<file path="src/rtl/gradient_binarizer.sv">
// rtl/gradient_binarizer.sv - thresholds Sobel gradients into packed edge bytes with an output FIFO (optional EDGE_COUNT_EN)
module gradient_binarizer #(
    parameter int GRAD_W         = 11,
    parameter int GRAD_PER_FRAME = 64516,
    parameter int FIFO_DEPTH     = 4
) (
    input  logic              clk,
    input  logic              rst,
    input  logic [GRAD_W-1:0] gradient,
    input  logic              gradient_valid,
    input  logic [GRAD_W-1:0] threshold,
    output logic [7:0]        edge_byte,
    output logic              byte_valid,
    input  logic              byte_ready,
    output logic              frame_done,
    output logic              overflow
`ifdef EDGE_COUNT_EN
    ,
    output logic [16:0]       edge_count
`endif
);

    localparam int CNT_W = $clog2(GRAD_PER_FRAME + 1);
    localparam int PTR_W = $clog2(FIFO_DEPTH);
    localparam int OCC_W = $clog2(FIFO_DEPTH + 1);

    typedef enum logic [1:0] {IDLE, ACCUM, FLUSH} state_t;

    state_t            state_q, state_d;
    logic [CNT_W-1:0]  cnt_q, cnt_d;
    logic [GRAD_W-1:0] thr_q, thr_d;
    logic [7:0]        pack_q, pack_d;
    logic [2:0]        idx_q, idx_d;
    logic              frame_done_q, frame_done_d;
    logic              overflow_q;

    // Per-sample working values; a sample taken in IDLE starts from a clean packer.
    logic [GRAD_W-1:0] thr_use;
    logic              edge_bit;
    logic [CNT_W-1:0]  cnt_cur, cnt_new;
    logic [2:0]        idx_cur;
    logic [7:0]        pack_cur, pack_new;
    logic              last_sample;

    logic              push_req;
    logic [7:0]        push_byte;
    logic              drop_in;

`ifdef EDGE_COUNT_EN
    logic [16:0]       ec_cnt_q, ec_cnt_d;
    logic [16:0]       ec_out_q, ec_out_d;
    logic [16:0]       ec_cur, ec_new;
`endif

    // FIFO storage and pointers
    logic [7:0]        mem_q [FIFO_DEPTH];
    logic [PTR_W-1:0]  wr_ptr_q, rd_ptr_q;
    logic [OCC_W-1:0]  occ_q;
    logic [7:0]        last_q;
    logic              pop, full, push_ok;

    assign thr_use     = (state_q == IDLE) ? threshold : thr_q;
    assign edge_bit    = (gradient >= thr_use);
    assign cnt_cur     = (state_q == IDLE) ? '0 : cnt_q;
    assign idx_cur     = (state_q == IDLE) ? 3'd0 : idx_q;
    assign pack_cur    = (state_q == IDLE) ? 8'd0 : pack_q;
    assign cnt_new     = cnt_cur + CNT_W'(1);
    assign pack_new    = pack_cur | (8'(edge_bit) << idx_cur);
    assign last_sample = (cnt_new == CNT_W'(GRAD_PER_FRAME));

`ifdef EDGE_COUNT_EN
    assign ec_cur = (state_q == IDLE) ? 17'd0 : ec_cnt_q;
    assign ec_new = ec_cur + 17'(edge_bit);
`endif

    // Next-state logic: packing, frame end handling and FIFO push requests.
    always_comb begin
        state_d      = state_q;
        cnt_d        = cnt_q;
        thr_d        = thr_q;
        pack_d       = pack_q;
        idx_d        = idx_q;
        frame_done_d = 1'b0;
        push_req     = 1'b0;
        push_byte    = pack_q;
        drop_in      = 1'b0;
`ifdef EDGE_COUNT_EN
        ec_cnt_d     = ec_cnt_q;
        ec_out_d     = ec_out_q;
`endif
        case (state_q)
            IDLE, ACCUM: begin
                if (gradient_valid) begin
                    thr_d = thr_use;
`ifdef EDGE_COUNT_EN
                    ec_cnt_d = ec_new;
`endif
                    if (idx_cur == 3'd7) begin
                        push_req  = 1'b1;
                        push_byte = pack_new;
                        pack_d    = 8'd0;
                        idx_d     = 3'd0;
                    end else begin
                        pack_d = pack_new;
                        idx_d  = idx_cur + 3'd1;
                    end
                    if (last_sample) begin
                        cnt_d = '0;
                        if (idx_cur == 3'd7) begin
                            state_d      = IDLE;
                            frame_done_d = 1'b1;
`ifdef EDGE_COUNT_EN
                            ec_out_d = ec_new;
                            ec_cnt_d = 17'd0;
`endif
                        end else begin
                            state_d = FLUSH;
                        end
                    end else begin
                        cnt_d   = cnt_new;
                        state_d = ACCUM;
                    end
                end
            end
            FLUSH: begin
                push_req     = 1'b1;
                push_byte    = pack_q;
                pack_d       = 8'd0;
                idx_d        = 3'd0;
                state_d      = IDLE;
                frame_done_d = 1'b1;
                drop_in      = gradient_valid;
`ifdef EDGE_COUNT_EN
                ec_out_d = ec_cnt_q;
                ec_cnt_d = 17'd0;
`endif
            end
            default: state_d = IDLE;
        endcase
    end

    // Framing state registers.
    always_ff @(posedge clk or posedge rst) begin
        if (rst) begin
            state_q      <= IDLE;
            cnt_q        <= '0;
            thr_q        <= '0;
            pack_q       <= 8'd0;
            idx_q        <= 3'd0;
            frame_done_q <= 1'b0;
`ifdef EDGE_COUNT_EN
            ec_cnt_q     <= 17'd0;
            ec_out_q     <= 17'd0;
`endif
        end else begin
            state_q      <= state_d;
            cnt_q        <= cnt_d;
            thr_q        <= thr_d;
            pack_q       <= pack_d;
            idx_q        <= idx_d;
            frame_done_q <= frame_done_d;
`ifdef EDGE_COUNT_EN
            ec_cnt_q     <= ec_cnt_d;
            ec_out_q     <= ec_out_d;
`endif
        end
    end

    assign byte_valid = (occ_q != '0);
    assign full       = (occ_q == OCC_W'(FIFO_DEPTH));
    assign pop        = byte_valid && byte_ready;
    // A full FIFO still accepts a push when the head leaves on the same edge.
    assign push_ok    = push_req && (!full || pop);

    // FIFO data storage; no reset needed since reads are gated by occupancy.
    always_ff @(posedge clk) begin
        if (push_ok) begin
            mem_q[wr_ptr_q] <= push_byte;
        end
    end

    // FIFO control, held output byte and sticky overflow.
    always_ff @(posedge clk or posedge rst) begin
        if (rst) begin
            wr_ptr_q   <= '0;
            rd_ptr_q   <= '0;
            occ_q      <= '0;
            last_q     <= 8'd0;
            overflow_q <= 1'b0;
        end else begin
            if (push_ok) begin
                wr_ptr_q <= wr_ptr_q + PTR_W'(1);
            end
            if (pop) begin
                rd_ptr_q <= rd_ptr_q + PTR_W'(1);
                last_q   <= mem_q[rd_ptr_q];
            end
            occ_q <= occ_q + OCC_W'(push_ok) - OCC_W'(pop);
            if ((push_req && !push_ok) || drop_in) begin
                overflow_q <= 1'b1;
            end
        end
    end

    // Head of queue while data is present, otherwise the last byte consumed.
    assign edge_byte  = byte_valid ? mem_q[rd_ptr_q] : last_q;
    assign frame_done = frame_done_q;
    assign overflow   = overflow_q;
`ifdef EDGE_COUNT_EN
    assign edge_count = ec_out_q;
`endif

endmodule

</file>
<file path="config.mk">
export PLATFORM = ihp-sg13g2
export DESIGN_NAME = gradient_binarizer
export DESIGN_NICKNAME = d
export VERILOG_FILES = /design/src/rtl/gradient_binarizer.sv
export SDC_FILE = /design/constraint.sdc
export NUM_CORES = 1
export LEC_CHECK = 0
export ABC_AREA = 1
export BUFFER_PORTS_ARGS = -buffer_cell sg13g2_buf_2
export CORE_AREA = 25 25 199 150
export DETAILED_ROUTE_END_ITERATION = 8
export DIE_AREA = 0 0 224 175
export SLEW_MARGIN = 10
export SYNTH_ARGS = -nofsm -noshare
export SYNTH_HDL_FRONTEND = slang
export SYNTH_SLANG_ARGS = --single-unit
</file>
<file path="constraint.sdc">
create_clock -name clk -period 1.8 [get_ports clk]
set_input_delay 0.18 -clock clk [delete_from_list [all_inputs] [get_ports clk]]
set_output_delay 0.18 -clock clk [all_outputs]
set_load 0.02 [all_outputs]
</file>
== Word-level counts from Yosys, hierarchy flattened ==
Memory sizes are Yosys's and may differ from the RTL's.
Index checks and enable logic that the tools add are counted.

* Order comparisons: 1
* Muxes and demuxes: 28
* Bitwise logic cells: 1
* Reductions and logical operators: 13
* Equal/unequal tests: 6
* Add/sub/neg operators: 6
* Shift-type cells: 1

{| class="wikitable"
|+ Operators by type and width
! cell !! number
|-
| $mux 8 || 7
|-
| $mux 16 || 2
|-
| $add 16x1->16 const B || 1
|-
| $eq 16x16->1 const B || 1
|-
| $pmux 8 s2 || 1
|-
| $ge 11x11->1 || 1
|-
| $mux 11 || 1
|-
| $mux 3 || 3
|-
| $mux 2 || 4
|-
| $or 8x8->8 || 1
|-
| $shl 1x3->8 || 1
|-
| $mux 1 || 7
|-
| $eq 3x3->1 const B || 2
|-
| $pmux 3 s2 || 1
|-
| $add 2x1->2 const B || 2
|-
| $pmux 1 s2 || 2
|-
| $reduce_and 2->1 || 2
|-
| $add 3x1->3 || 1
|-
| $add 3x1->3 const B || 1
|-
| $logic_and 1x1->1 || 3
|-
| $reduce_bool 3->1 || 1
|-
| $sub 3x1->3 || 1
|-
| $eq 2x1->1 const B || 1
|-
| $eq 2x2->1 const B || 1
|-
| 6 further kinds || 8
|}

* Memories kept: 1
* Input bits: 26
* Bits in writable memories: 32
* Flip-flop bits (word level): 57

{| class="wikitable"
|+ Memory list
! memory !! words !! width !! read ports !! clocked after Yosys merged registers in !! wr ports !! RTL line !! text
|-
| mem_q || 4 || 8 || 1 || 0 || 1 || 56 || <nowiki>logic [7:0] mem_q [FIFO_DEPTH];</nowiki>
|}

== Logic depth before layout (Yosys ltp) ==
Gate-level depths: netlist of run 1.

* Depth after elaboration: 10
* Mapped depth: 19
* Depth with buffers taken out: 18

== Worst setup path after synthesis of run 1 ==
No wires, ideal clock.

* Path type: flip-flop to flip-flop
* Start: register state_q[0]
* End: register frame_done_q (netlist: frame_done)
* Required time: 1671 ps
* Data arrival time: 1490 ps
* Setup time: 129 ps
* Path slack: 181 ps
* Cell stages (with the launch flop): 14
* Buffers on the path: 1
* Clock period less this slack: 1619 ps
* Cell sequence: dfrbpq_1 buf_8 nor2_2 nor4_2 nand3_1 nor3_2 nand4_1 nor3_2 inv_1 nand2_1 nand2_2 nor2_2 nand2_2 o21ai_1

* Word-level cells in the longest chain between the ends: 7
* Elaborated cells on any way between the ends: 13
* Classes of those cells: add/sub (1); eq/ne (4); mux (6); reduce/logical (2)

{| class="wikitable"
|+ RTL lines
! what !! RTL line !! text
|-
| start: declaration || 29 || <nowiki>state_t state_q, state_d;</nowiki>
|-
| start signal: assignment || 156 || <nowiki>state_q <= state_d;</nowiki>
|-
| $logic_not 2->1 || 64, 65, 91 ||
|-
| $mux 16 or $mux 3 (tied branches) || 64, 65 ||
|-
| $add 16x1->16 or $eq 3x3->1 (tied branches) || 67, 109 ||
|-
| $eq 16x16->1 or $mux 1 (tied branches) || 69, 109 ||
|-
| $mux 1 || 107 || <nowiki>if (last_sample) begin</nowiki>
|-
| $mux 1 || 93 || <nowiki>if (gradient_valid) begin</nowiki>
|-
| $pmux 1 s2 * || 91 || <nowiki>case (state_q)</nowiki>
|-
| named net frame_done_d || 34 || <nowiki>logic frame_done_q, frame_done_d;</nowiki>
|-
| end signal: assignment || 161 || <nowiki>frame_done_q <= frame_done_d;</nowiki>
|-
| end: declaration || 34 ||
|}

The timed path passes the listed nets; every way through them passes the cells marked *.
A chain may end at the register's enable or synchronous reset.

== Final worst setup path of run 1 ==
* Start: register state_q[0]
* End: register cnt_q[12]

* Word-level cells in the longest chain between the ends: 5
* Elaborated cells on any way between the ends: 8
* Classes of those cells: add/sub (1); eq/ne (2); mux (2); reduce/logical (3)

{| class="wikitable"
|+ RTL lines
! what !! RTL line !! text
|-
| $logic_not 2->1 || 64, 91 ||
|-
| $mux 16 || 64 || <nowiki>assign cnt_cur = (state_q == IDLE) ? '0 : cnt_q;</nowiki>
|-
| $add 16x1->16 || 67 || <nowiki>assign cnt_new = cnt_cur + CNT_W'(1);</nowiki>
|-
| $eq 16x16->1 || 69 || <nowiki>assign last_sample = (cnt_new == CNT_W'(GRAD_PER_FRAME));</nowiki>
|-
| $mux 16 || 107 ||
|-
| end signal: assignment || 157 || <nowiki>cnt_q <= cnt_d;</nowiki>
|-
| end: declaration || 30 || <nowiki>logic [CNT_W-1:0] cnt_q, cnt_d;</nowiki>
|}

Several ways; a longest one is shown, not always the timed one.

==> metrics.sh, run 1 <==
R2R_SLACK_NS=-0.009
CLK_ROOT_BUFFER_CELL='sg13g2_buf_8'
CTS_NUM_SINKS=89
GRT_UTIL_ALL_LAYERS_PCT=5.39
DIE_AREA_UM2=39200
DETAILROUTE.VIA_COUNT=4002
SETUP_VIOL=3
CRITICALPATHCATEGORY='reg2reg'
HTREE_LEVELS=4
YOSYS.CELL_TYPES.COUNT=29
HPWL_REPORTED_AT_THE_END_OF_DETAILED_PLACEMENT_UM=11700
TIMING.HOLD.WORST_ENDPOINT='thr_q[3]$_DFFE_PP0P_'
GRT_START_MAX_NET_PINS=17
FINALCOREUTILIZATION_PCT=48.4
MOSTFREQUENTLAYOUTCELL='sg13g2_nand2_1'
WORST_R2R_DST='cnt_q[12]$_DFFE_PP0P_'
FIRST_GLOBAL_VIAS=4206
FINAL_ANTENNA_NET_COUNT=0
DRT_ITER0_DRC=182
WORSTPATHMAXFANOUT=8
REMAINING_DRC_ERRORS=0
SYN_INST=577
CRIT_REQUIRED_NS=1.98
SYNTH_LARGEST_AREA_CELL='sg13g2_dfrbpq_1'
P_PER_AREA_nW_PER_UM2=622
DRT-PASS1-ITER-COUNT=4
HP-START='threshold[3]'
POWER.STATIC_LEAKAGE_nW=722
DIE_HEIGHT_UM=175
SYNTH_AREA_UM2=8310
LAYOUT_SETUP_WS_NS=-0.00939
CRITICAL_PATH.ENDPOINT_TYPE='flip-flop'
TAP_CELLS=0
SYNTH.TOP_CELLS.BY_AREA='sg13g2_dfrbpq_1 (52%), sg13g2_nand2_1 (12%), sg13g2_o21ai_1 (8.4%)'
SLEW-LIMIT-HEADROOM_PCT=88.7
TIMING.CRITICAL_PATH.SLOWEST_STAGE_CELL='sg13g2_dfrbpq_2'
CORE_AREA_UM2=21000
SLOWEST_DELAY_NS=0.21
START_KIND='flip-flop'
SYNTH_SEQUENTIAL_AREA_RATIO_PCT=52.5
DETAIL_ROUTE.WL_PER_CELL_UM=20.9
DRT_WL_TOTAL_UM=15200
HOLD_DEPTH=3
CLOCK.FMAX_MHz=553
TRITONCTS.NUM_BUFFERS=17
NUM_ANTENNA_CELLS=0
PERIOD_SHARE_PCT=101
RSZ0062_AT_GRT='true'
SKEW_NS=0.00434
SYN2LAYOUT_AREA_GROWTH_PCT=22.2
FAILED_CHECKS='max-fanout violations, negative setup slack'
FINAL-MAX-SLEW-VIOLATION-COUNT=0
STARTING_UTILIZATION_OF_THE_CORE_AREA_PCT=39.6
MAXCAPVIOLCOUNT=0
GRT_ANTENNA_BEFORE_REPAIR=0
SYNTHESIS.YOSYS.WARNINGS=1
GP_ROUTABILITY_CONGESTION=0.465
SYNTHESIS.AREA_PER_INSTANCE_UM2=14.4
GRT_OVERFLOW_TOTAL=0
FILLER_CELLS=1274
REG2REG_FROM='state_q[0]$_DFFE_PP0P_'
NETLIST.AREA_LEADER.SHARE_PCT=52.5
RR_WORST_DEPTH=16
MOSTFREQUENTLAYOUTCELLS='sg13g2_nand2_1 (126), sg13g2_dfrbpq_1 (86), sg13g2_inv_1 (77), sg13g2_o21ai_1 (77), sg13g2_buf_1 (73)'
DESIGN.PORTCOUNT=37
NUMPLACEDINSTANCES=682
SETUP_TNS_NS=-0.0226
PLACEMENTROWS=32
DIE_W_UM=224
TRITONCTS='built'
LAYOUT-DRIVE-GT1-SHARE_PCT=12.1
CTS_BUFFER_DEPTH=2
WORSTPATHCELLLIST='nor2_2 > nor4_2 > nand3_1 > nor3_2 > buf_2 > nand3_1 > buf_1 > nand2_1 > nand2_1 > nor2b_2 > nand2_2 > nor2_2 > nand2_2 > buf_8 > nand3_1 > nand2_1'
MAX_FANOUT_VIOLATION_COUNT=1
CLK_PIN_SLEW_NS=0.03
INSERTION_DELAY_NS=0.30
INSTANCES_NO_FILL=727
CRIT_ARRIVAL_NS=1.99
IRDROPWORSTVDD_mV=8.22
FINAL_HOLD_VIOL_COUNT=0
TIGHTESTPINTRANSITION_NS=0.282
TOTAL_POWER_mW=6.31
TIMING.HOLD.WORST.CLASS='in2reg'
BUFFER_PORTS.INSERTED=36
FINISH.NET_COUNT=748
GRT_PASS1_WL_UM=25200
SYNTH_SEQ_CELLS=89
RUN_STATUS='finished with violations'
PERIOD_MINUS_SLACK_NS=1.81
AVGVIACOUNTPERCELL=5.50
layout make-up:
cell class | count | area, um^2 | share of cell area [%]
sequential | 89 | 4370 | 43.0
multi-input combinational | 393 | 3420 | 33.7
timing repair buffer | 117 | 949 | 9.35
clock buffer | 17 | 749 | 7.38
inverter | 72 | 396 | 3.90
tie | 32 | 232 | 2.29
clock inverter | 7 | 38.1 | 0.375
critical path: cells and delay by family (launching register included):
family	cells	cell delay (ns)
buf+inv	3	0.32
flops	1	0.21
simple gates	13	1.16
synthesized netlist by cell type, drive strengths merged:
library cell,instances
nand2,138
inv,72
nand3b,1
and2,1
a21o,1
a22oi,4
xor2,4
tiehi,1
nor2,58
nor4,3
nand2b,7
dfrbpq,89
o21ai,77
nand3,16
nor3,6
mux2,1
nor2b,10
xnor2,9
nand4,4
or2,3
a21oi,50
buf,22
worst max path at each step:
stage                            from                    end  slack, ns  cells past startpoint
6_report       state_q[0]$_DFFE_PP0P_  cnt_q[12]$_DFFE_PP0P_     -0.009                     16
5_1_grt        state_q[0]$_DFFE_PP0P_   frame_done$_DFF_PP0_      -0.18                     13
4_1_cts          cnt_q[0]$_DFFE_PP0P_   frame_done$_DFF_PP0_    -0.0009                     13
3_5_place_dp   state_q[1]$_DFFE_PP0P_  cnt_q[11]$_DFFE_PP0P_      0.004                     14
3_3_place_gp   state_q[1]$_DFFE_PP0P_  mem_q[1][7]$_DFFE_PP_       0.08                     15
2_1_floorplan  state_q[0]$_DFFE_PP0P_   frame_done$_DFF_PP0_       0.18                     13
what timing repair did:
| action | in CTS | in global routing |
|---|---|---|
| endpoints found under the hold margin | 0 | 0 |
| pin swaps | 8 | 13 |
| gates cloned | 0 | 0 |
| setup buffers | 13 | 10 |
| endpoints found under the setup margin | 8 | 44 |
| hold buffers | 0 | 0 |
| resized for setup | 9 | 12 |
through the flow:
step,area (um^2),setup WS [ns],hold slack (ns)
after global routing,10100,-0.179,0.0653
after CTS,10000,-0.000907,0.0580
after floorplan,8530,0.181,0.255
after detailed placement,9120,0.00412,0.270
after global placement,9110,0.0803,0.271
final,10100,-0.00939,0.0788
kinds of logic after synthesis:
group           count (synthesis)  synth area share [%]
compound gates                132                  14.5
xor+xnor                       13                  2.27
buf+inv                        94                  6.94
flops                          89                  52.5
mux                             1                 0.218
other cells                     1                0.0874
simple gates                  247                  23.5
report_power, final:
group	switching, mW	internal [mW]
Clock	0.615	1.34
Sequential	0.139	3.12
Combinational	0.686	0.404
Total	1.44	4.87
routing by layer:
metal	GRT usage (%)	vias up	wire (um)
Metal5	0	-	0
Metal1	-	2183	-
Metal4	0	0	195
Metal3	9.22	34	6950
Metal2	12.7	1785	8020
registers in the layout (all words and copies together) (netlist names):
register,flops
idx_q,3
state_q,2
cnt_q,16
wr_ptr_q,2
mem_q,32
pack_q,8
rd_ptr_q,2
overflow,1
thr_q,11
last_q,8
frame_done,1
occ_q,3
Power figures use the tool's default switching activity.
==> run 2, diff against run 1 <==
--- a/config.mk
+++ b/config.mk
@@ -11,4 +11,5 @@
 export DETAILED_ROUTE_END_ITERATION = 8
 export DIE_AREA = 0 0 224 175
+export SKIP_CTS_REPAIR_TIMING = 1
 export SLEW_MARGIN = 10
 export SYNTH_ARGS = -nofsm -noshare
==> constraint.sdc (replaced) <==
create_clock -name clk -period 1.8 [get_ports clk]
set_input_delay 0.18 -clock clk [delete_from_list [all_inputs] [get_ports clk]]
set_output_delay 0.18 -clock clk [all_outputs]
set_load 0.01 [all_outputs]
==> metrics.sh, run 2 (synthesis gave the netlist of run 1 again) <==
RUN_STATUS='finished with violations'
FAILED_CHECKS='max-fanout violations, negative setup slack'
DRT_ITER0_DRC=211
POWER.STATIC_LEAKAGE_nW=730
DIE_AREA_UM2=39200
RSZ0062_AT_GRT='true'
DETAIL_ROUTE.WL_PER_CELL_UM=21.7
DIE_W_UM=224
CRIT_ARRIVAL_NS=1.99
TIGHTESTPINTRANSITION_NS=0.299
FINISH.NET_COUNT=740
HTREE_LEVELS=4
TRITONCTS.NUM_BUFFERS=17
GP_ROUTABILITY_CONGESTION=0.466
LAYOUT.CELL_AREA.NON_FILLER_UM2=10100
FINAL_HOLD_VIOL_COUNT=0
TRITONCTS='built'
PERIOD_SHARE_PCT=101
DPL-INSTANCE-AREA_UM2=9110
START_KIND='flip-flop'
PLACEMENTROWS=32
DRT-PASS1-ITER-COUNT=5
FINALCOREUTILIZATION_PCT=48.3
GRT_OVERFLOW_TOTAL=0
NUMBER_OF_FLIP_FLOPS_UNDER_THE_LARGEST_REGISTER_NAME=32
MAXCAPVIOLCOUNT=0
GRT_PASS1_WL_UM=24700
REMAINING_DRC_ERRORS=0
WORST_CASE_HOLD_SLACK_NS=0.0692
CORE_AREA_UM2=21000
WORSTPATHCELLLIST='inv_2 > nor4_2 > nand3_1 > nor3_2 > nand4_1 > nor3_2 > buf_1 > nand4_1 > nand2_1 > nand2_2 > buf_8 > o21ai_1'
SYN2LAYOUT_AREA_GROWTH_PCT=22.0
LAYOUT-DRIVE-GT1-SHARE_PCT=12.5
FIRST_GLOBAL_VIAS=4060
CRITICALPATHCATEGORY='reg2reg'
STARTING_UTILIZATION_OF_THE_CORE_AREA_PCT=39.6
HPWL_REPORTED_AT_THE_END_OF_DETAILED_PLACEMENT_UM=11900
MAX_FLOP_REGISTER='mem_q'
AVGVIACOUNTPERCELL=5.57
INSERTION_DELAY_NS=0.30
FINAL_ANTENNA_NET_COUNT=0
REG_TOP3='mem_q (32), cnt_q (16), thr_q (11)'
P_PER_AREA_nW_PER_UM2=619
SLEW-LIMIT-HEADROOM_PCT=88.1
DETAILROUTE.VIA_COUNT=4006
TAP_CELLS=0
CRITICAL_PATH.ENDPOINT_TYPE='flip-flop'
GRT_ANTENNA_BEFORE_REPAIR=0
NUM_ANTENNA_CELLS=0
CRIT_REQUIRED_NS=1.96
CTS_BUFFER_DEPTH=2
MAX_FANOUT_VIOLATION_COUNT=1
CLK_PIN_SLEW_NS=0.03
CLK_ROOT_BUFFER_CELL='sg13g2_buf_8'
BUFFER_PORTS.INSERTED=36
SKEW_NS=0.00921
PERIOD_MINUS_SLACK_NS=1.83
SETUP_VIOL=7
GRT_UTIL_ALL_LAYERS_PCT=5.35
IRDROPWORSTVDD_mV=7.83
TIMING.CRITICAL_PATH.SLOWEST_STAGE_CELL='sg13g2_dfrbpq_2'
SLOWEST_DELAY_NS=0.20
TOTAL_POWER_mW=6.27
CTS_NUM_SINKS=89
CLOCK.FMAX_MHz=548
WORSTPATHMAXFANOUT=8
MOSTFREQUENTLAYOUTCELLS='sg13g2_nand2_1 (129), sg13g2_dfrbpq_1 (86), sg13g2_o21ai_1 (77), sg13g2_inv_1 (76), sg13g2_buf_1 (64)'
DRT_WL_TOTAL_UM=15600
FINAL-MAX-SLEW-VIOLATION-COUNT=0
LAYOUT_SETUP_WS_NS=-0.0263
GRT_START_MAX_NET_PINS=17
MOSTFREQUENTLAYOUTCELL='sg13g2_nand2_1'
DIE_HEIGHT_UM=175
DESIGN.PORTCOUNT=37
TIMING.HOLD.WORST.CLASS='in2reg'
## run 2: final timing paths
path | endpoint | slack, ns | cells after the start | from
setup / recovery | frame_done$_DFF_PP0_ | -0.03 | 12 | cnt_q[2]$_DFFE_PP0P_
hold / removal | thr_q[4]$_DFFE_PP0P_ | 0.07 | 3 | threshold[4]
setup reg to reg | frame_done$_DFF_PP0_ | -0.03 | 12 | cnt_q[2]$_DFFE_PP0P_
hold reg to reg | pack_q[7]$_DFFE_PP0P_ | 0.27 | 2 | pack_q[7]$_DFFE_PP0P_
max in group asynchronous | idx_q[1]$_DFFE_PP0P_ | 1.11 | 4 | rst
min in group asynchronous | rd_ptr_q[0]$_DFFE_PP0P_ | 0.25 | 2 | rst
## run 2: power by group
group	internal, mW	total [mW]	switching, mW
Clock	1.34	1.96	0.621
Combinational	0.406	1.04	0.638
Sequential	3.12	3.27	0.143
Total	4.87	6.27	1.40
## run 2: through the flow
step,setup slack [ns],std cells,TNS (ns)
after detailed placement,-0.0832,678,-0.898
after floorplan,0.181,608,0
final,-0.0263,719,-0.117
after CTS,-0.109,702,-1.13
after global placement,0.0519,678,0
after global routing,-0.192,719,-1.65
## run 2: per-layer routing
layer	track usage, %	wire (um)	vias up
Metal2	12.7	8300	1771
Metal1	-	-	2166
Metal4	0	264	2
Metal3	9.09	7010	67
Metal5	0	3	-
## run 2: area by class of cell
| class | instances | area (um^2) |
|---|---|---|
| Tie cell | 32 | 232 |
| Clock buffer | 17 | 749 |
| Multi-Input combinational cell | 393 | 3420 |
| Inverter | 72 | 401 |
| Timing Repair Buffer | 109 | 927 |
| Clock inverter | 7 | 38.1 |
| Fill cell | 1243 | 10800 |
| Sequential cell | 89 | 4370 |
## run 2: worst max-delay path: cells and delay by family (launching register included)
family / cells / cell delay, ns
compound gates: 1 / 0.08
buf+inv: 3 / 0.25
flops: 1 / 0.20
simple gates: 8 / 1.16
==> run 3, diff against run 2 <==
- CORE_AREA: 25 25 199 150 -> 25 25 225 169
- DIE_AREA: 0 0 224 175 -> 0 0 250 194
- clock period: 1.8 -> 1.69 ns (I/O delays scaled with it)
==> metrics.sh, run 3 (synthesis gave the netlist of run 1 again) <==
RUN_STATUS='finished with violations'
FAILED_CHECKS='max-fanout violations, negative setup slack'
RSZ0062_AT_GRT='true'
LAYOUT_SETUP_WS_NS=-0.00675
MOSTFREQUENTLAYOUTCELL='sg13g2_nand2_1'
GP_ROUTABILITY_CONGESTION=0.487
DESIGN.PORTCOUNT=37
DIE_W_UM=250
DIE_AREA_UM2=48500
SLEW-LIMIT-HEADROOM_PCT=89.1
FINAL_ANTENNA_NET_COUNT=0
AVGVIACOUNTPERCELL=5.41
REMAINING_DRC_ERRORS=0
GRT_START_MAX_NET_PINS=17
PERIOD_SHARE_PCT=100
CLK_ROOT_BUFFER_CELL='sg13g2_buf_8'
STARTING_UTILIZATION_OF_THE_CORE_AREA_PCT=29.8
INSTANCES_NO_FILL=732
GRT_ANTENNA_BEFORE_REPAIR=0
CTS_NUM_SINKS=89
GRTUSAGEMETAL4_PCT=0
PERIOD_MINUS_SLACK_NS=1.70
FINAL_HOLD_VIOL_COUNT=0
DETAIL_ROUTE.WL_PER_CELL_UM=20.8
NUM_ANTENNA_CELLS=0
DRT_ITER0_DRC=212
GRT_PASS1_WL_UM=24400
IRDROPWORSTVDD_mV=10.8
REG_TOP3='mem_q (32), cnt_q (16), thr_q (11)'
DPL-INSTANCE-AREA_UM2=9250
HPWL_REPORTED_AT_THE_END_OF_DETAILED_PLACEMENT_UM=11500
NUMBER_OF_FLIP_FLOPS_UNDER_THE_LARGEST_REGISTER_NAME=32
TIMING.CRITICAL_PATH.SLOWEST_STAGE_CELL='sg13g2_nor3_2'
MULTIINPUTGATEAREA_UM2=3490
TRITONCTS='built'
TRITONCTS.NUM_BUFFERS=17
GR-USAGE-METAL2_PCT=9.41
SETUP_VIOL=1
INSERTION_DELAY_NS=0.30
HTREE_LEVELS=4
TIGHTESTPINTRANSITION_NS=0.273
MAXCAPVIOLCOUNT=0
SKEW_NS=0.00476
DETAILROUTE.VIA_COUNT=3959
CRITICAL_PATH.ENDPOINT_TYPE='flip-flop'
TIMING.HOLD.WORST.CLASS='in2reg'
CRITICAL_PATH.MOST_COMMON_CELL='sg13g2_nand2_2'
CTS_BUFFER_DEPTH=2
WORSTPATHCELLLIST='inv_2 > nor4_2 > nand3_1 > nor3_2 > nand4_1 > nor3_2 > inv_1 > nand2_2 > nand2_2 > nor2_2 > nand2_2 > buf_4 > o21ai_1'
DIE_HEIGHT_UM=194
WORST_CASE_HOLD_SLACK_NS=0.0650
MAX_FANOUT_VIOLATION_COUNT=1
CLOCK.FMAX_MHz=589
FILLER_CELLS=1796
DRT_WL_TOTAL_UM=15200
START_KIND='flip-flop'
CRIT_ARRIVAL_NS=1.85
TAP_CELLS=0
LAYOUT-DRIVE-GT1-SHARE_PCT=16.0
GRT_UTIL_ALL_LAYERS_PCT=4.37
FIRST_GLOBAL_VIAS=4200
POWER.STATIC_LEAKAGE_nW=1140
CLK_PIN_SLEW_NS=0.03
SLOWEST_DELAY_NS=0.20
NUMPLACEDINSTANCES=696
CRIT_REQUIRED_NS=1.85
MAX_FLOP_REGISTER='mem_q'
BUFFER_PORTS.INSERTED=36
P_PER_AREA_nW_PER_UM2=651
CRITICALPATHCATEGORY='reg2reg'
WORSTPATHMAXFANOUT=6
FINAL-MAX-SLEW-VIOLATION-COUNT=0
DRT-PASS1-ITER-COUNT=4
PRE_CTS_WS_NS=-0.0398
MOSTFREQUENTLAYOUTCELLS='sg13g2_nand2_1 (116), sg13g2_dfrbpq_1 (87), sg13g2_o21ai_1 (77), sg13g2_inv_1 (76), sg13g2_buf_1 (65)'
FINALCOREUTILIZATION_PCT=37.1
CORE_AREA_UM2=27900
GLOBAL_ROUTE.PEAK_USAGE_LAYER='Metal2'
PLACEMENTROWS=37
GRT_OVERFLOW_TOTAL=0
GROUTE.LAYER.METAL3.USAGE_PCT=8.19
LAYOUT.CELL_AREA.NON_FILLER_UM2=10300
FINISH.NET_COUNT=753
SYN2LAYOUT_AREA_GROWTH_PCT=24.4
FINAL-SEQ-AREA_UM2=4360
## run 3: worst paths after layout
kind	startpoint	to	slack (ns)	cells after the start
min in group asynchronous	rst	overflow$_DFFE_PP0P_	0.22	2
min reg2reg	pack_q[7]$_DFFE_PP0P_	pack_q[7]$_DFFE_PP0P_	0.28	2
min	threshold[8]	thr_q[8]$_DFFE_PP0P_	0.07	3
max in group asynchronous	rst	idx_q[2]$_DFFE_PP0P_	1.05	4
max	cnt_q[0]$_DFFE_PP0P_	frame_done$_DFF_PP0_	-0.007	13
max reg2reg	cnt_q[0]$_DFFE_PP0P_	frame_done$_DFF_PP0_	-0.007	13
## run 3: worst max-delay path: cells and delay by family (launching register included)
kind	cells	cell delay, ns
buf+inv	3	0.20
simple gates	9	1.07
compound gates	1	0.10
flops	1	0.19
## run 3: area by class of cell
class                           instances  share of cell area [%]
Sequential cell                        89                    42.2
Multi-Input combinational cell        393                    33.7
Timing Repair Buffer                  122                    10.3
Clock buffer                           17                    7.25
Inverter                               72                    3.84
Tie cell                               32                    2.25
Clock inverter                          7                   0.369
## run 3: metal layers
metal	routed length, um	vias to the layer above
Metal1	-	2190
Metal3	7570	17
Metal5	0	-
Metal2	7570	1752
Metal4	71	0
## run 3: metrics by stage
step                      TNS (ns)  power (mW)
after CTS                   -0.106        6.72
final                     -0.00675        6.73
after detailed placement   -0.0754        4.61
after floorplan                  0        4.19
after global routing         -1.45        7.05
after global placement    -0.00209        4.58
## run 3: power by group
group / total, mW / internal, mW / switching [mW]
clock network: 2.09 / 1.43 / 0.665
registers: 3.47 / 3.33 / 0.145
logic: 1.17 / 0.476 / 0.692
total: 6.73 / 5.23 / 1.50
